File: config.mk
export PLATFORM = ihp-sg13g2
export DESIGN_NAME = sp_ram_param_flat
export DESIGN_NICKNAME = d
export VERILOG_FILES = /design/src/rtl/sp_ram_pkg.sv /design/src/rtl/sp_ram_param_if.sv /design/src/rtl/sp_ram_core.sv /design/src/rtl/sp_ram_param.sv /design/src/flat_wrapper.sv
export SDC_FILE = /design/constraint.sdc
export NUM_CORES = 1
export LEC_CHECK = 0
export ABC_AREA = 1
export BUFFER_PORTS_ARGS = -buffer_cell sg13g2_buf_2
export CORE_UTILIZATION = 61
export DETAILED_ROUTE_END_ITERATION = 12
export PLACE_DENSITY = 0.84
export SLEW_MARGIN = 20
export SYNTH_ARGS = -nofsm -noshare
export SYNTH_HDL_FRONTEND = slang
export SYNTH_SLANG_ARGS = --single-unit
File: constraint.sdc
create_clock -name clk -period 1.7 [get_ports clk]
set_input_delay 0.17 -clock clk [delete_from_list [all_inputs] [get_ports clk]]
set_output_delay 0.17 -clock clk [all_outputs]
set_load 0.005 [all_outputs]
File: src/rtl/sp_ram_pkg.sv
// +----------------------------------------------------------------------------+
// | Module      : sp_ram_pkg                                                   |
// | Description : Shared encodings, FSM state type and lane helper for sp_ram. |
// | Revision    : 1.0 - initial release                                        |
// +----------------------------------------------------------------------------+
`default_nettype none

package sp_ram_pkg;

    localparam logic [1:0] C_WR_NO_CHANGE   = 2'd0;
    localparam logic [1:0] C_WR_WRITE_FIRST = 2'd1;
    localparam logic [1:0] C_WR_READ_FIRST  = 2'd2;

    typedef enum logic [0:0] {
        ST_INIT = 1'b0,
        ST_RUN  = 1'b1
    } state_t;

    function automatic int lane_count(input int data_w);
        return data_w / 8;
    endfunction

endpackage

`default_nettype wire

File: src/rtl/sp_ram_param_if.sv
// +----------------------------------------------------------------------------+
// | Module      : sp_ram_param_if                                              |
// | Description : Request / response bundle between a controller and the RAM. |
// | Revision    : 1.0 - initial release                                        |
// +----------------------------------------------------------------------------+
`default_nettype none

interface sp_ram_param_if
    import sp_ram_pkg::*;
#(
    parameter int DATA_W = 8,
    parameter int ADDR_W = 4
);

    logic                            clr;
    logic                            req_valid;
    logic                            req_ready;
    logic                            we;
    logic [lane_count(DATA_W)-1:0]   be;
    logic [ADDR_W-1:0]               addr;
    logic [DATA_W-1:0]               datain;
    logic [DATA_W-1:0]               dataout;
    logic                            rd_valid;
    logic                            busy;

    modport master (
        output clr, req_valid, we, be, addr, datain,
        input  req_ready, dataout, rd_valid, busy
    );

    modport slave (
        input  clr, req_valid, we, be, addr, datain,
        output req_ready, dataout, rd_valid, busy
    );

endinterface

`default_nettype wire

File: src/rtl/sp_ram_core.sv
// +----------------------------------------------------------------------------+
// | Module      : sp_ram_core                                                  |
// | Description : Byte-enabled storage array with a registered read port.     |
// | Revision    : 1.0 - initial release                                        |
// +----------------------------------------------------------------------------+
`default_nettype none

module sp_ram_core
    import sp_ram_pkg::*;
#(
    parameter int DATA_W = 8,
    parameter int ADDR_W = 4
) (
    input  wire logic                            clk,
    input  wire logic                            we,
    input  wire logic [lane_count(DATA_W)-1:0]   be,
    input  wire logic                            re,
    input  wire logic [ADDR_W-1:0]               addr,
    input  wire logic [DATA_W-1:0]               wdata,
    output      logic [DATA_W-1:0]               rdata
);

    localparam int C_BE_W  = lane_count(DATA_W);
    localparam int C_DEPTH = 2 ** ADDR_W;

    logic [DATA_W-1:0] r_mem [C_DEPTH];

    // Read samples the array before this edge's write lands, so a same-cycle
    // write/read returns the old word.
    always_ff @(posedge clk) begin
        for (int i = 0; i < C_BE_W; i++) begin
            if (we && be[i]) begin
                r_mem[addr][8*i +: 8] <= wdata[8*i +: 8];
            end
        end
        if (re) begin
            rdata <= r_mem[addr];
        end
    end

endmodule

`default_nettype wire

File: src/rtl/sp_ram_param.sv
// +----------------------------------------------------------------------------+
// | Module      : sp_ram_param                                                 |
// | Description : Parametrised single-port RAM with init sweep and handshake. |
// | Revision    : 1.0 - initial release                                        |
// +----------------------------------------------------------------------------+
`default_nettype none

module sp_ram_param
    import sp_ram_pkg::*;
#(
    parameter int               DATA_W   = 8,
    parameter int               ADDR_W   = 4,
    parameter int               RD_LAT   = 1,
    parameter logic [1:0]       WR_MODE  = C_WR_NO_CHANGE,
    parameter logic [DATA_W-1:0] INIT_VAL = '0
) (
    input wire logic      clk,
    input wire logic      rst,
    sp_ram_param_if.slave bus
);

    localparam int                C_BE_W     = lane_count(DATA_W);
    localparam logic [ADDR_W-1:0] C_LAST_PTR = '1;
    localparam bit                C_RD_BACK  = (WR_MODE != C_WR_NO_CHANGE);
    localparam bit                C_MERGE    = (WR_MODE == C_WR_WRITE_FIRST);

    state_t              r_state;
    state_t              w_state_nxt;
    logic [ADDR_W-1:0]   r_init_ptr;
    logic [ADDR_W-1:0]   w_init_ptr_nxt;
    logic                w_init;

    logic                w_accept;
    logic                w_wr_req;
    logic                w_rd_req;
    logic                w_pipe_in;

    logic                w_core_we;
    logic [C_BE_W-1:0]   w_core_be;
    logic [ADDR_W-1:0]   w_core_addr;
    logic [DATA_W-1:0]   w_core_wdata;
    logic [DATA_W-1:0]   w_core_rdata;

    logic                r_s1_valid;
    logic                r_s1_merge;
    logic [C_BE_W-1:0]   r_s1_be;
    logic [DATA_W-1:0]   r_s1_wdata;
    logic [DATA_W-1:0]   w_lane_mask;
    logic [DATA_W-1:0]   w_s1_word;

    always_ff @(posedge clk or posedge rst) begin
        if (rst) begin
            r_state    <= ST_INIT;
            r_init_ptr <= '0;
        end else begin
            r_state    <= w_state_nxt;
            r_init_ptr <= w_init_ptr_nxt;
        end
    end

    always_comb begin
        w_state_nxt    = r_state;
        w_init_ptr_nxt = r_init_ptr;
        case (r_state)
            ST_INIT: begin
                if (bus.clr) begin
                    w_init_ptr_nxt = '0;
                end else if (r_init_ptr == C_LAST_PTR) begin
                    w_state_nxt    = ST_RUN;
                    w_init_ptr_nxt = '0;
                end else begin
                    w_init_ptr_nxt = r_init_ptr + 1'b1;
                end
            end
            ST_RUN: begin
                if (bus.clr) begin
                    w_state_nxt    = ST_INIT;
                    w_init_ptr_nxt = '0;
                end
            end
            default: begin
                w_state_nxt    = ST_INIT;
                w_init_ptr_nxt = '0;
            end
        endcase
    end

    assign w_init        = (r_state == ST_INIT);
    assign bus.busy      = w_init;
    assign bus.req_ready = (r_state == ST_RUN) & ~bus.clr;

    assign w_accept  = bus.req_valid & bus.req_ready;
    assign w_wr_req  = w_accept & bus.we;
    assign w_rd_req  = w_accept & ~bus.we;
    assign w_pipe_in = w_rd_req | (w_wr_req & C_RD_BACK);

    // The sweep owns the array while busy; requests are never accepted then.
    assign w_core_we    = w_init | w_wr_req;
    assign w_core_be    = w_init ? {C_BE_W{1'b1}} : bus.be;
    assign w_core_addr  = w_init ? r_init_ptr : bus.addr;
    assign w_core_wdata = w_init ? INIT_VAL : bus.datain;

    sp_ram_core #(
        .DATA_W (DATA_W),
        .ADDR_W (ADDR_W)
    ) u_core (
        .clk   (clk),
        .we    (w_core_we),
        .be    (w_core_be),
        .re    (w_accept),
        .addr  (w_core_addr),
        .wdata (w_core_wdata),
        .rdata (w_core_rdata)
    );

    always_ff @(posedge clk or posedge rst) begin
        if (rst) begin
            r_s1_valid <= 1'b0;
            r_s1_merge <= 1'b0;
            r_s1_be    <= '0;
            r_s1_wdata <= '0;
        end else begin
            r_s1_valid <= w_pipe_in;
            r_s1_merge <= w_wr_req & C_MERGE;
            if (w_wr_req) begin
                r_s1_be    <= bus.be;
                r_s1_wdata <= bus.datain;
            end
        end
    end

    // Write-first read-back rebuilds the post-write word from the old word
    // the core returned plus the enabled lanes of the captured write data.
    always_comb begin
        w_lane_mask = '0;
        for (int i = 0; i < C_BE_W; i++) begin
            w_lane_mask[8*i +: 8] = {8{r_s1_be[i]}};
        end
    end

    assign w_s1_word = r_s1_merge ? ((w_core_rdata & ~w_lane_mask) | (r_s1_wdata & w_lane_mask))
                                  : w_core_rdata;

    generate
        if (RD_LAT == 2) begin : g_lat2
            logic              r_s2_valid;
            logic [DATA_W-1:0] r_dout;

            always_ff @(posedge clk or posedge rst) begin
                if (rst) begin
                    r_s2_valid <= 1'b0;
                    r_dout     <= '0;
                end else begin
                    r_s2_valid <= r_s1_valid;
                    if (r_s1_valid) begin
                        r_dout <= w_s1_word;
                    end
                end
            end

            assign bus.rd_valid = r_s2_valid;
            assign bus.dataout  = r_dout;
        end else begin : g_lat1
            logic [DATA_W-1:0] r_hold;
            logic [DATA_W-1:0] w_dout;

            // Core output register supplies the new word; r_hold keeps it
            // stable once the strobe drops.
            assign w_dout = r_s1_valid ? w_s1_word : r_hold;

            always_ff @(posedge clk or posedge rst) begin
                if (rst) begin
                    r_hold <= '0;
                end else begin
                    r_hold <= w_dout;
                end
            end

            assign bus.rd_valid = r_s1_valid;
            assign bus.dataout  = w_dout;
        end
    endgenerate

endmodule

`default_nettype wire
File: src/flat_wrapper.sv
// flat-port wrapper written by rule: the top's interface ports become plain ports
module sp_ram_param_flat import sp_ram_pkg::*;
#(
    parameter int               DATA_W   = 8,
    parameter int               ADDR_W   = 4,
    parameter int               RD_LAT   = 1,
    parameter logic [1:0]       WR_MODE  = C_WR_NO_CHANGE,
    parameter logic [DATA_W-1:0] INIT_VAL = '0
)
  (clk, rst, bus_clr, bus_req_valid, bus_we, bus_be, bus_addr, bus_datain, bus_req_ready, bus_dataout, bus_rd_valid, bus_busy);
  sp_ram_param_if #(.DATA_W(DATA_W), .ADDR_W(ADDR_W)) bus_i ();
  input wire logic clk;
  input wire logic rst;
  input wire logic [$bits(bus_i.clr)-1:0] bus_clr;
  input wire logic [$bits(bus_i.req_valid)-1:0] bus_req_valid;
  input wire logic [$bits(bus_i.we)-1:0] bus_we;
  input wire logic [$bits(bus_i.be)-1:0] bus_be;
  input wire logic [$bits(bus_i.addr)-1:0] bus_addr;
  input wire logic [$bits(bus_i.datain)-1:0] bus_datain;
  output wire logic [$bits(bus_i.req_ready)-1:0] bus_req_ready;
  output wire logic [$bits(bus_i.dataout)-1:0] bus_dataout;
  output wire logic [$bits(bus_i.rd_valid)-1:0] bus_rd_valid;
  output wire logic [$bits(bus_i.busy)-1:0] bus_busy;
  assign bus_i.clr = bus_clr;
  assign bus_i.req_valid = bus_req_valid;
  assign bus_i.we = bus_we;
  assign bus_i.be = bus_be;
  assign bus_i.addr = bus_addr;
  assign bus_i.datain = bus_datain;
  assign bus_req_ready = bus_i.req_ready;
  assign bus_dataout = bus_i.dataout;
  assign bus_rd_valid = bus_i.rd_valid;
  assign bus_busy = bus_i.busy;
  sp_ram_param #(.DATA_W(DATA_W), .ADDR_W(ADDR_W), .RD_LAT(RD_LAT), .WR_MODE(WR_MODE), .INIT_VAL(INIT_VAL)) u_core (.clk(clk), .rst(rst), .bus(bus_i));
endmodule
==> results.py, run 1 <==
metrics = {
    "outcome": {
        "status": "complete, but fails checks",
        "violations": "max-fanout violations",
    },
    "setup_path": {
        "crit_family": "buffers and inverters",
        "cp_num_buf_inv": 3,
        "crit_chain": "inv_16, nor2_2, nand2_2, o21ai_1, buf_2, nand3_1, buf_1, o21ai_1",
        "endpoint_kind": "flip-flop",
        "cp_num_cells": 8,
        "reg2reg_to": "u_core.u_core.r_mem[8][3]$_DFFE_PP_",
        "r2r_cells": 8,
        "cp_max_fo": 8,
        "worst-setup-path-type": "reg -> reg",
        "worst-r2r-setup-slack_ns": 0.10,
        "slowest_delay_ns": 0.27,
        "worstReg2RegStart": "u_core.r_state$_DFF_PP0_",
        "slowest_stage": "dfrbpq_2",
        "crit_top_cell": "o21ai_1",
        "cp.arrival_ns": 1.83,
        "start_kind": "flip-flop",
        "cp.required_ns": 1.93,
    },
    "timing": {
        "tightestPinTransition_ns": 0.361,
        "drv_fanout": 1,
        "fin_crit_sh_pct": 93.8,
        "setup_viol": 0,
        "relSlewSlack_pct": 85.6,
        "fin_hold_ws_ns": 0.108,
        "min_period_ns": 1.60,
        "finalClockSkew_ns": 0.0151,
        "hold_violations": 0,
        "fmax_mhz": 627,
        "maxSlewViolCount": 0,
    },
    "route": {
        "post_drt_wl_per_cell_um": 22.9,
        "route.antenna.remaining_nets": 0,
        "route.metal3.wl_mm": 11.7,
        "drcViolationCount": 0,
        "num_vias": 6709,
        "wl_metal4_mm": 1.78,
        "routed_via_density": 5.64,
        "finalWirelength_mm": 27.3,
        "drt-initial-drc-count": 492,
        "firstDrtPassIters": 4,
        "wl_metal2_mm": 13.7,
    },
    "pwr": {
        "p_per_area_mw_per_mm2": 554,
        "p_leak_uw": 0.458,
        "vdd_drop_max_mv": 31.1,
    },
    "floorplanning": {
        "pin_count": 29,
        "die_h_um": 186,
        "dieArea_mm2": 0.0347,
        "start_util_pct": 62.8,
        "fp.dieW_um": 186,
        "rows": 39,
        "n_tap_cell": 0,
        "core-area_mm2": 0.0222,
    },
    "clock_network": {
        "cts_tree": "built",
        "cts_root_buffer": "buf_8",
        "htreeDepth": 5,
        "clk_latency_ns": 0.38,
        "clockBufferDepth": 3,
        "clkSinkCount": 150,
        "clkTransAtPathRegs_ns": 0.03,
        "cts_made_buffers": 49,
    },
    "logic_synthesis": {
        "syn_area_mm2": 0.0140,
        "synthCells": 924,
        "ys_seq_area_share_pct": 52.7,
        "yosys_warnings": 1,
        "synth.avg_cell_area_um2": 15.1,
        "ys_seq_elements": 150,
        "synth_cell_types": 22,
    },
    "layout": {
        "diodes": 0,
        "syn_to_final_growth_pct": 20.0,
        "nets": 1199,
        "seqCellArea_mm2": 0.00735,
        "nFillCells": 931,
        "stdcell_count": 1189,
        "multi_input_area_mm2": 0.00515,
        "layout-drive-gt1-share_pct": 10.9,
    },
    "global_routing": {
        "grt_max_degree": 17,
        "grt_pass1_vias": 6581,
        "grt_overflow": 0,
        "antenna_found_initial": 0,
        "grtUsageTotal_pct": 10.9,
        "grt_first_pass_wirelength_mm": 42.9,
    },
    "placement": {
        "dp_cells": 1120,
        "place.gp.congestion": 0.514,
        "port_buffers": 28,
        "place_hpwl_mm": 19.5,
    },
    "hold_path": {
        "hp-class": "in -> reg",
        "worstHoldStart": "bus_req_valid",
        "worstHoldEndpoint": "u_core.bus.rd_valid$_DFF_PP0_",
        "worstHoldPathCells": 4,
    },
    "job": {
        "drv_cap": 0,
    },
}
sequential cells by signal, indices dropped and copies added, names as in the netlist:
signal,cells
u_core.r_state,1
u_core.bus.rd_valid,1
u_core.g_lat1.r_hold,8
u_core.u_core.r_mem,128
u_core.r_init_ptr,4
u_core.u_core.rdata,8
placed cells by master, fill, tap and decap left out:
master,n
nand3_1,26
dfrbpq_2,1
buf_2,51
inv_4,1
nor2b_1,66
buf_1,74
nand2_1,251
inv_1,77
nand4_1,1
a21oi_1,9
nor2_2,5
a21oi_2,2
o21ai_1,129
dlygate4sd3_1,2
inv_2,1
tiehi,136
buf_8,36
dfrbpq_1,149
nand2_2,4
buf_16,16
buf_4,12
inv_16,1
nor2_1,87
nor3_1,52
layer usage:
metal	share of wire [%]	vias up	track usage (%)
Metal1	-	3412	-
Metal2	50	3038	27.1
Metal3	43	249	16.6
Metal4	6.5	10	0.917
Metal5	0.35	-	0.0823
per-stage QoR:
step	power (uW)	setup slack (ns)	area [um^2]	setup TNS, ns	util [%]
after floorplan	5150	0.430	14900	0	-
final	9280	0.105	16700	0	75.3
after CTS	9260	0.0406	16600	0	74.8
after global routing	9480	-0.0107	16700	-0.0107	75.3
after global placement	5240	0.0178	15000	0	67.6
after detailed placement	5240	-0.0164	15000	-0.0164	67.6
tightest hold or removal path: stages:
cell and delay, ns:
buf_2 0.07, nand2_2 0.04, buf_1 0.12, nor2_1 0.05
final cells by class:
type                       count  share of cell area [%]
sequential                   150                    43.9
multi-input combinational    632                    30.8
clock buffer                  49                    8.99
timing repair buffer         142                    7.63
tie                          136                    5.90
inverter                      70                    2.49
clock inverter                10                   0.325
power by group:
part           switching, uW  internal (uW)
clock                   1240           2810
combinational            226            109
sequential              23.2           4870
total                   1490           7790
synthesized netlist by cell type:
master,number,area share (%)
nor2b_1,66,4.3
a21oi_1,9,0.59
tiehi,1,0.052
a21oi_2,2,0.21
dfrbpq_1,150,53
nand3_1,26,1.7
o21ai_1,129,8.4
inv_2,1,0.052
buf_16,2,0.65
nor3_1,52,3.4
nor2_1,88,4.6
inv_16,1,0.25
buf_1,21,1.1
inv_4,1,0.078
nand2_2,3,0.23
buf_8,15,2.5
nand2_1,252,13
buf_4,26,2.7
inv_1,67,2.6
buf_2,7,0.46
nor2_2,4,0.31
nand4_1,1,0.078
worst max path at each step:
stage | from | endpoint | slack [ns]
floorplan | u_core.r_state$_DFF_PP0_ | u_core.u_core.r_mem[4][7]$_DFFE_PP_ | 0.43
detailed placement | u_core.r_state$_DFF_PP0_ | u_core.u_core.rdata[3]$_DFFE_PP_ | -0.02
finish | u_core.r_state$_DFF_PP0_ | u_core.u_core.r_mem[8][3]$_DFFE_PP_ | 0.10
global placement | u_core.r_state$_DFF_PP0_ | u_core.u_core.rdata[3]$_DFFE_PP_ | 0.02
global route | u_core.r_state$_DFF_PP0_ | u_core.u_core.rdata[3]$_DFFE_PP_ | -0.01
CTS | u_core.r_state$_DFF_PP0_ | u_core.u_core.rdata[3]$_DFFE_PP_ | 0.04
what timing repair did:
item	in CTS	in global routing
hold buffers	2	0
setup endpoints to repair	5	47
gates resized for setup	1	14
endpoints found under the hold margin	6	0
setup buffers	0	8
pin swaps	0	4
kinds of logic (layout without fill, tap and decap cells):
kind of cell           after synthesis  count (layout)  share of synthesized area (%)
AO/OA/AOI/OAI                      140             140                           9.18
buffers and inverters              141             271                           10.4
flip-flops                         150             150                           52.7
other                                1             136                         0.0520
AND/OR/NAND/NOR                    492             492                           27.7
Note: power is estimated with default switching activity, not from simulation.
==> run 2, diff against run 1 <==
- RECOVER_POWER: not set -> 100
==> run 2 against run 1 <==
  * The flow still finishes with violations (max-fanout violations)
  * Cell area is 0.12% lower
  * Sequential cell count stayed put
  * Critical path depth stayed put
  * Critical path type unchanged
  * Critical endpoint unchanged
==> results.py, run 2 (synthesis gave the netlist of run 1 again) <==
metrics = {
    "timing": {
        "fmax_mhz": 624,
        "min_period_ns": 1.60,
        "tightestPinTransition_ns": 0.363,
        "drv_fanout": 1,
        "setup_viol": 0,
        "relSlewSlack_pct": 85.5,
        "maxSlewViolCount": 0,
        "finalClockSkew_ns": 0.0147,
        "fin_crit_sh_pct": 94.3,
        "hold_violations": 0,
    },
    "global_routing": {
        "antenna_found_initial": 0,
        "grt_overflow": 0,
        "grt_pass1_vias": 6581,
        "grt_first_pass_wirelength_mm": 42.9,
        "grt_max_degree": 17,
        "grtUsageTotal_pct": 10.9,
    },
    "setup_path": {
        "cp_num_buf_inv": 3,
        "cp_max_fo": 8,
        "crit_chain": "inv_16, nor2_2, nand2_2, o21ai_1, buf_2, nand3_1, buf_1, o21ai_1",
        "slowest_delay_ns": 0.27,
        "endpoint_kind": "flip-flop",
        "cp.required_ns": 1.93,
        "start_kind": "flip-flop",
        "crit_top_cell": "o21ai_1",
        "slowest_stage": "dfrbpq_2",
        "cp.arrival_ns": 1.84,
        "worst-setup-path-type": "reg -> reg",
        "crit_family": "buffers and inverters",
    },
    "clock_network": {
        "cts_made_buffers": 49,
        "clk_latency_ns": 0.38,
        "cts_root_buffer": "buf_8",
        "htreeDepth": 5,
        "clkTransAtPathRegs_ns": 0.03,
        "clkSinkCount": 150,
        "clockBufferDepth": 3,
        "cts_tree": "built",
    },
    "route": {
        "drcViolationCount": 0,
        "wl_metal4_mm": 1.95,
        "routed_via_density": 5.70,
        "route.metal3.wl_mm": 11.7,
        "wl_metal2_mm": 13.4,
        "drt-initial-drc-count": 473,
        "num_vias": 6782,
        "route.antenna.remaining_nets": 0,
        "post_drt_wl_per_cell_um": 22.9,
        "finalWirelength_mm": 27.2,
        "firstDrtPassIters": 5,
    },
    "layout": {
        "syn_to_final_growth_pct": 19.8,
        "final_area_mm2": 0.0167,
        "reg_top3": "u_core.u_core.r_mem (128), u_core.g_lat1.r_hold (8), u_core.u_core.rdata (8)",
        "nets": 1199,
        "finalCoreUtilization_pct": 75.2,
        "largest_reg_flops": 128,
        "final_common_cell": "nand2_1",
        "layout-drive-gt1-share_pct": 10.0,
        "diodes": 0,
        "top_register": "u_core.u_core.r_mem",
        "stdcell_count": 1189,
        "final_cell_mix": "251 x nand2_1, 149 x dfrbpq_1, 136 x tiehi",
    },
    "floorplanning": {
        "dieArea_mm2": 0.0347,
        "rows": 39,
        "n_tap_cell": 0,
        "die_h_um": 186,
        "pin_count": 29,
        "core-area_mm2": 0.0222,
        "fp.dieW_um": 186,
        "start_util_pct": 62.8,
    },
    "outcome": {
        "violations": "max-fanout violations",
        "status": "complete, but fails checks",
    },
    "placement": {
        "dp_cells": 1120,
        "place_hpwl_mm": 19.5,
        "place_area_mm2": 0.0150,
        "port_buffers": 28,
        "place.gp.congestion": 0.514,
    },
    "pwr": {
        "p_leak_uw": 0.458,
        "vdd_drop_max_mv": 31.1,
        "p_per_area_mw_per_mm2": 555,
    },
    "hold_path": {
        "hp-class": "in -> reg",
    },
    "job": {
        "drv_cap": 0,
    },
}
[run 2: final cells by class]
| type | count | area, um^2 |
|---|---|---|
| clock buffer | 49 | 1500 |
| clock inverter | 10 | 54.4 |
| fill | 937 | 5500 |
| inverter | 70 | 417 |
| multi-input combinational | 632 | 5150 |
| sequential | 150 | 7350 |
| tie | 136 | 987 |
| timing repair buffer | 142 | 1260 |
[run 2: final timing paths]
| path | start | endpoint | slack [ns] | cells past startpoint |
|---|---|---|---|---|
| setup / recovery | u_core.r_state$_DFF_PP0_ | u_core.u_core.r_mem[8][3]$_DFFE_PP_ | 0.1 | 8 |
| max in group asynchronous | rst | u_core.g_lat1.r_hold[6]$_DFF_PP0_ | 1.27 | 3 |
| hold / removal | bus_req_valid | u_core.bus.rd_valid$_DFF_PP0_ | 0.11 | 4 |
| min in group asynchronous | rst | u_core.r_state$_DFF_PP0_ | 0.13 | 2 |
| setup reg to reg | u_core.r_state$_DFF_PP0_ | u_core.u_core.r_mem[8][3]$_DFFE_PP_ | 0.1 | 8 |
| hold reg to reg | u_core.u_core.r_mem[5][4]$_DFFE_PP_ | u_core.u_core.r_mem[5][4]$_DFFE_PP_ | 0.28 | 2 |
[run 2: tightest hold or removal path: stages]
cell,delay (ns)
buf_2,0.06
nand2_2,0.04
buf_1,0.12
nor2_1,0.05
[run 2: report_power, final]
part,total [uW],internal (uW),switching [uW]
Sequential,4900,4870,23.4
Clock,4050,2810,1240
Combinational,332,106,226
[run 2: what timing repair did]
action | CTS | global route
setup buffers | 0 | 8
pin swaps | 0 | 4
gates resized for setup | 1 | 14
hold buffers | 2 | 0
hold endpoints to repair | 6 | 0
endpoints found under the setup margin | 5 | 47
[run 2: layer usage]
layer	vias up	global-route usage, %	share of wire (%)
Metal5	-	0.0823	0.36
Metal4	12	0.917	7.2
Metal2	3072	27.1	49
Metal3	287	16.6	43
Metal1	3411	-	-
[run 2: stage by stage]
step	setup WS (ns)	TNS (ns)	hold slack, ns	power, uW
CTS	0.0406	0	0.0750	9260
global placement	0.0178	0	0.275	5240
detailed placement	-0.0164	-0.0164	0.280	5240
finish	0.0966	0	0.107	9270
global route	-0.0107	-0.0107	0.0839	9480
floorplan	0.430	0	0.223	5150
==> run 3, diff against run 2 <==
- CORE_MARGIN: not set -> 20
- CORE_UTILIZATION: 61 -> 35
- PLACE_DENSITY: 0.84 -> 0.53
==> run 3 against run 2 <==
  * The run still ends with max-fanout violations unresolved
  * Die area grew 66%
  * Maximum frequency grew 1.9%
  * Count of clock-buffer cells in the layout is the same
  * Highest routed layer is now Metal4
==> results.py, run 3 (synthesis gave the netlist of run 1 again) <==
metrics = {
    "timing": {
        "tns_ns": 0,
        "grt_setup_unrepaired": "false",
        "setup_viol": 0,
        "finalClockSkew_ns": 0.00996,
        "drv_fanout": 1,
        "tightestPinTransition_ns": 0.329,
        "fmax_mhz": 636,
        "fin_crit_sh_pct": 92.5,
        "maxSlewViolCount": 0,
        "min_period_ns": 1.57,
        "hold_violations": 0,
        "relSlewSlack_pct": 86.9,
    },
    "clock_network": {
        "cts_root_buffer": "buf_8",
        "clockBufferDepth": 3,
        "cts_tree": "built",
        "htreeDepth": 5,
        "cts_made_buffers": 49,
        "clkSinkCount": 150,
        "clk_latency_ns": 0.37,
        "clkTransAtPathRegs_ns": 0.03,
    },
    "setup_path": {
        "cp_max_fo": 8,
        "slowest_stage": "dfrbpq_1",
        "cp_num_buf_inv": 6,
        "r2r_cells": 15,
        "cp.arrival_ns": 1.83,
        "endpoint_kind": "flip-flop",
        "worst-r2r-setup-slack_ns": 0.13,
        "crit_end": "u_core.u_core.rdata[7]$_DFFE_PP_",
        "cp_num_cells": 15,
        "slowest_delay_ns": 0.18,
        "timing.critical_path.from": "u_core.r_state$_DFF_PP0_",
        "worst-setup-path-type": "reg -> reg",
        "cp.required_ns": 1.96,
        "worstReg2RegStart": "u_core.r_state$_DFF_PP0_",
        "start_kind": "flip-flop",
        "reg2reg_to": "u_core.u_core.rdata[7]$_DFFE_PP_",
        "crit_family": "simple AND/OR/NAND/NOR gates",
        "crit_chain": "buf_8, inv_16, nand2_2, nand2_1, buf_4, buf_4, buf_4, buf_2, nor3_1, nor2_1, nand2_1, nand2_1, nand3_1, nor2b_1, nor2b_1",
    },
    "route": {
        "routed_via_density": 5.31,
        "finalWirelength_mm": 28.6,
        "firstDrtPassIters": 4,
        "route.antenna.remaining_nets": 0,
        "drt-initial-drc-count": 220,
        "post_drt_wl_per_cell_um": 23.9,
        "num_vias": 6336,
        "drcViolationCount": 0,
    },
    "layout": {
        "reg_top3": "u_core.u_core.r_mem (128), u_core.g_lat1.r_hold (8), u_core.u_core.rdata (8)",
        "final_common_cell": "nand2_1",
        "nets": 1203,
        "layout-drive-gt1-share_pct": 8.97,
        "syn_to_final_growth_pct": 19.9,
        "top_register": "u_core.u_core.r_mem",
        "stdcell_count": 1193,
        "nFillCells": 2496,
        "diodes": 0,
        "largest_reg_flops": 128,
        "final_cell_mix": "250 x nand2_1, 150 x dfrbpq_1, 136 x tiehi",
    },
    "outcome": {
        "status": "complete, but fails checks",
        "violations": "max-fanout violations",
    },
    "floorplanning": {
        "core-area_mm2": 0.0392,
        "dieArea_mm2": 0.0574,
        "die_h_um": 240,
        "pin_count": 29,
        "fp.dieW_um": 240,
        "rows": 52,
        "start_util_pct": 35.6,
        "n_tap_cell": 0,
    },
    "pwr": {
        "p_leak_uw": 1.47,
        "p_per_area_mw_per_mm2": 556,
        "vdd_drop_max_mv": 11.5,
    },
    "global_routing": {
        "antenna_found_initial": 0,
        "grt_overflow": 0,
        "grt_max_degree": 17,
        "grt_first_pass_wirelength_mm": 44.1,
        "grtUsageTotal_pct": 6.74,
        "grt_pass1_vias": 6601,
    },
    "placement": {
        "port_buffers": 28,
        "place_hpwl_mm": 21.9,
        "dp_cells": 1126,
        "place.gp.congestion": 0.491,
    },
    "job": {
        "drv_cap": 0,
    },
    "hold_path": {
        "hp-class": "in -> reg",
    },
}
-- run 3: metal layers --
layer	part of all wire, %	wire length, um	track usage (%)
Metal4	2.5	726	0.121
Metal2	50	14200	15.5
Metal5	0	0	0
Metal3	48	13700	11.7
-- run 3: worst min-delay path, delay by kind of cell --
kind	cells	cell delay (ns)
AO/OA/AOI/OAI	1	0.08
buffers and inverters	1	0.06
AND/OR/NAND/NOR	1	0.09
-- run 3: timing repair --
item | in CTS | in global routing
setup endpoints to repair | 0 | 38
hold endpoints to repair | 6 | 0
setup buffers | 0 | 6
resized for setup | 0 | 11
hold buffers | 2 | 0
-- run 3: cell type report --
cell class | instances | area (um^2) | share of cell area (%)
sequential | 150 | 7350 | 43.9
multi-input combinational | 632 | 5160 | 30.8
clock buffer | 49 | 1500 | 8.99
timing repair buffer | 146 | 1260 | 7.51
tie | 136 | 987 | 5.90
inverter | 70 | 417 | 2.50
clock inverter | 10 | 54.4 | 0.325
-- run 3: metrics by stage --
| stage | utilization [%] | hold WS, ns | cell area (um^2) | total power [uW] | setup WS [ns] |
|---|---|---|---|---|---|
| 2_1_floorplan | - | 0.223 | 14900 | 5150 | 0.430 |
| 3_3_place_gp | 38.6 | 0.276 | 15100 | 5250 | 0.0307 |
| 3_5_place_dp | 38.6 | 0.281 | 15100 | 5250 | 0.0212 |
| 4_1_cts | 42.7 | 0.0496 | 16700 | 9340 | 0.00826 |
| 5_1_grt | 42.7 | 0.0673 | 16700 | 9550 | 0.00206 |
| 6_report | 42.7 | 0.0761 | 16700 | 9300 | 0.127 |
-- run 3: worst min path at each step --
| stage | endpoint | slack (ns) | depth (start not counted) | from |
|---|---|---|---|---|
| floorplan | u_core.r_state$_DFF_PP0_ | 0.22 | 1 | bus_clr |
| global placement | u_core.u_core.r_mem[5][6]$_DFFE_PP_ | 0.28 | 2 | u_core.u_core.r_mem[5][6]$_DFFE_PP_ |
| detailed placement | u_core.u_core.r_mem[5][6]$_DFFE_PP_ | 0.28 | 2 | u_core.u_core.r_mem[5][6]$_DFFE_PP_ |
| CTS | u_core.u_core.r_mem[13][3]$_DFFE_PP_ | 0.05 | 3 | bus_datain[3] |
| global route | u_core.u_core.r_mem[13][3]$_DFFE_PP_ | 0.07 | 3 | bus_datain[3] |
| finish | u_core.u_core.r_mem[13][3]$_DFFE_PP_ | 0.08 | 3 | bus_datain[3] |
-- run 3: power breakdown --
group	internal (uW)	switching (uW)	total [uW]
sequential	4870	19.9	4890
clock	2810	1270	4080
combinational	104	218	322
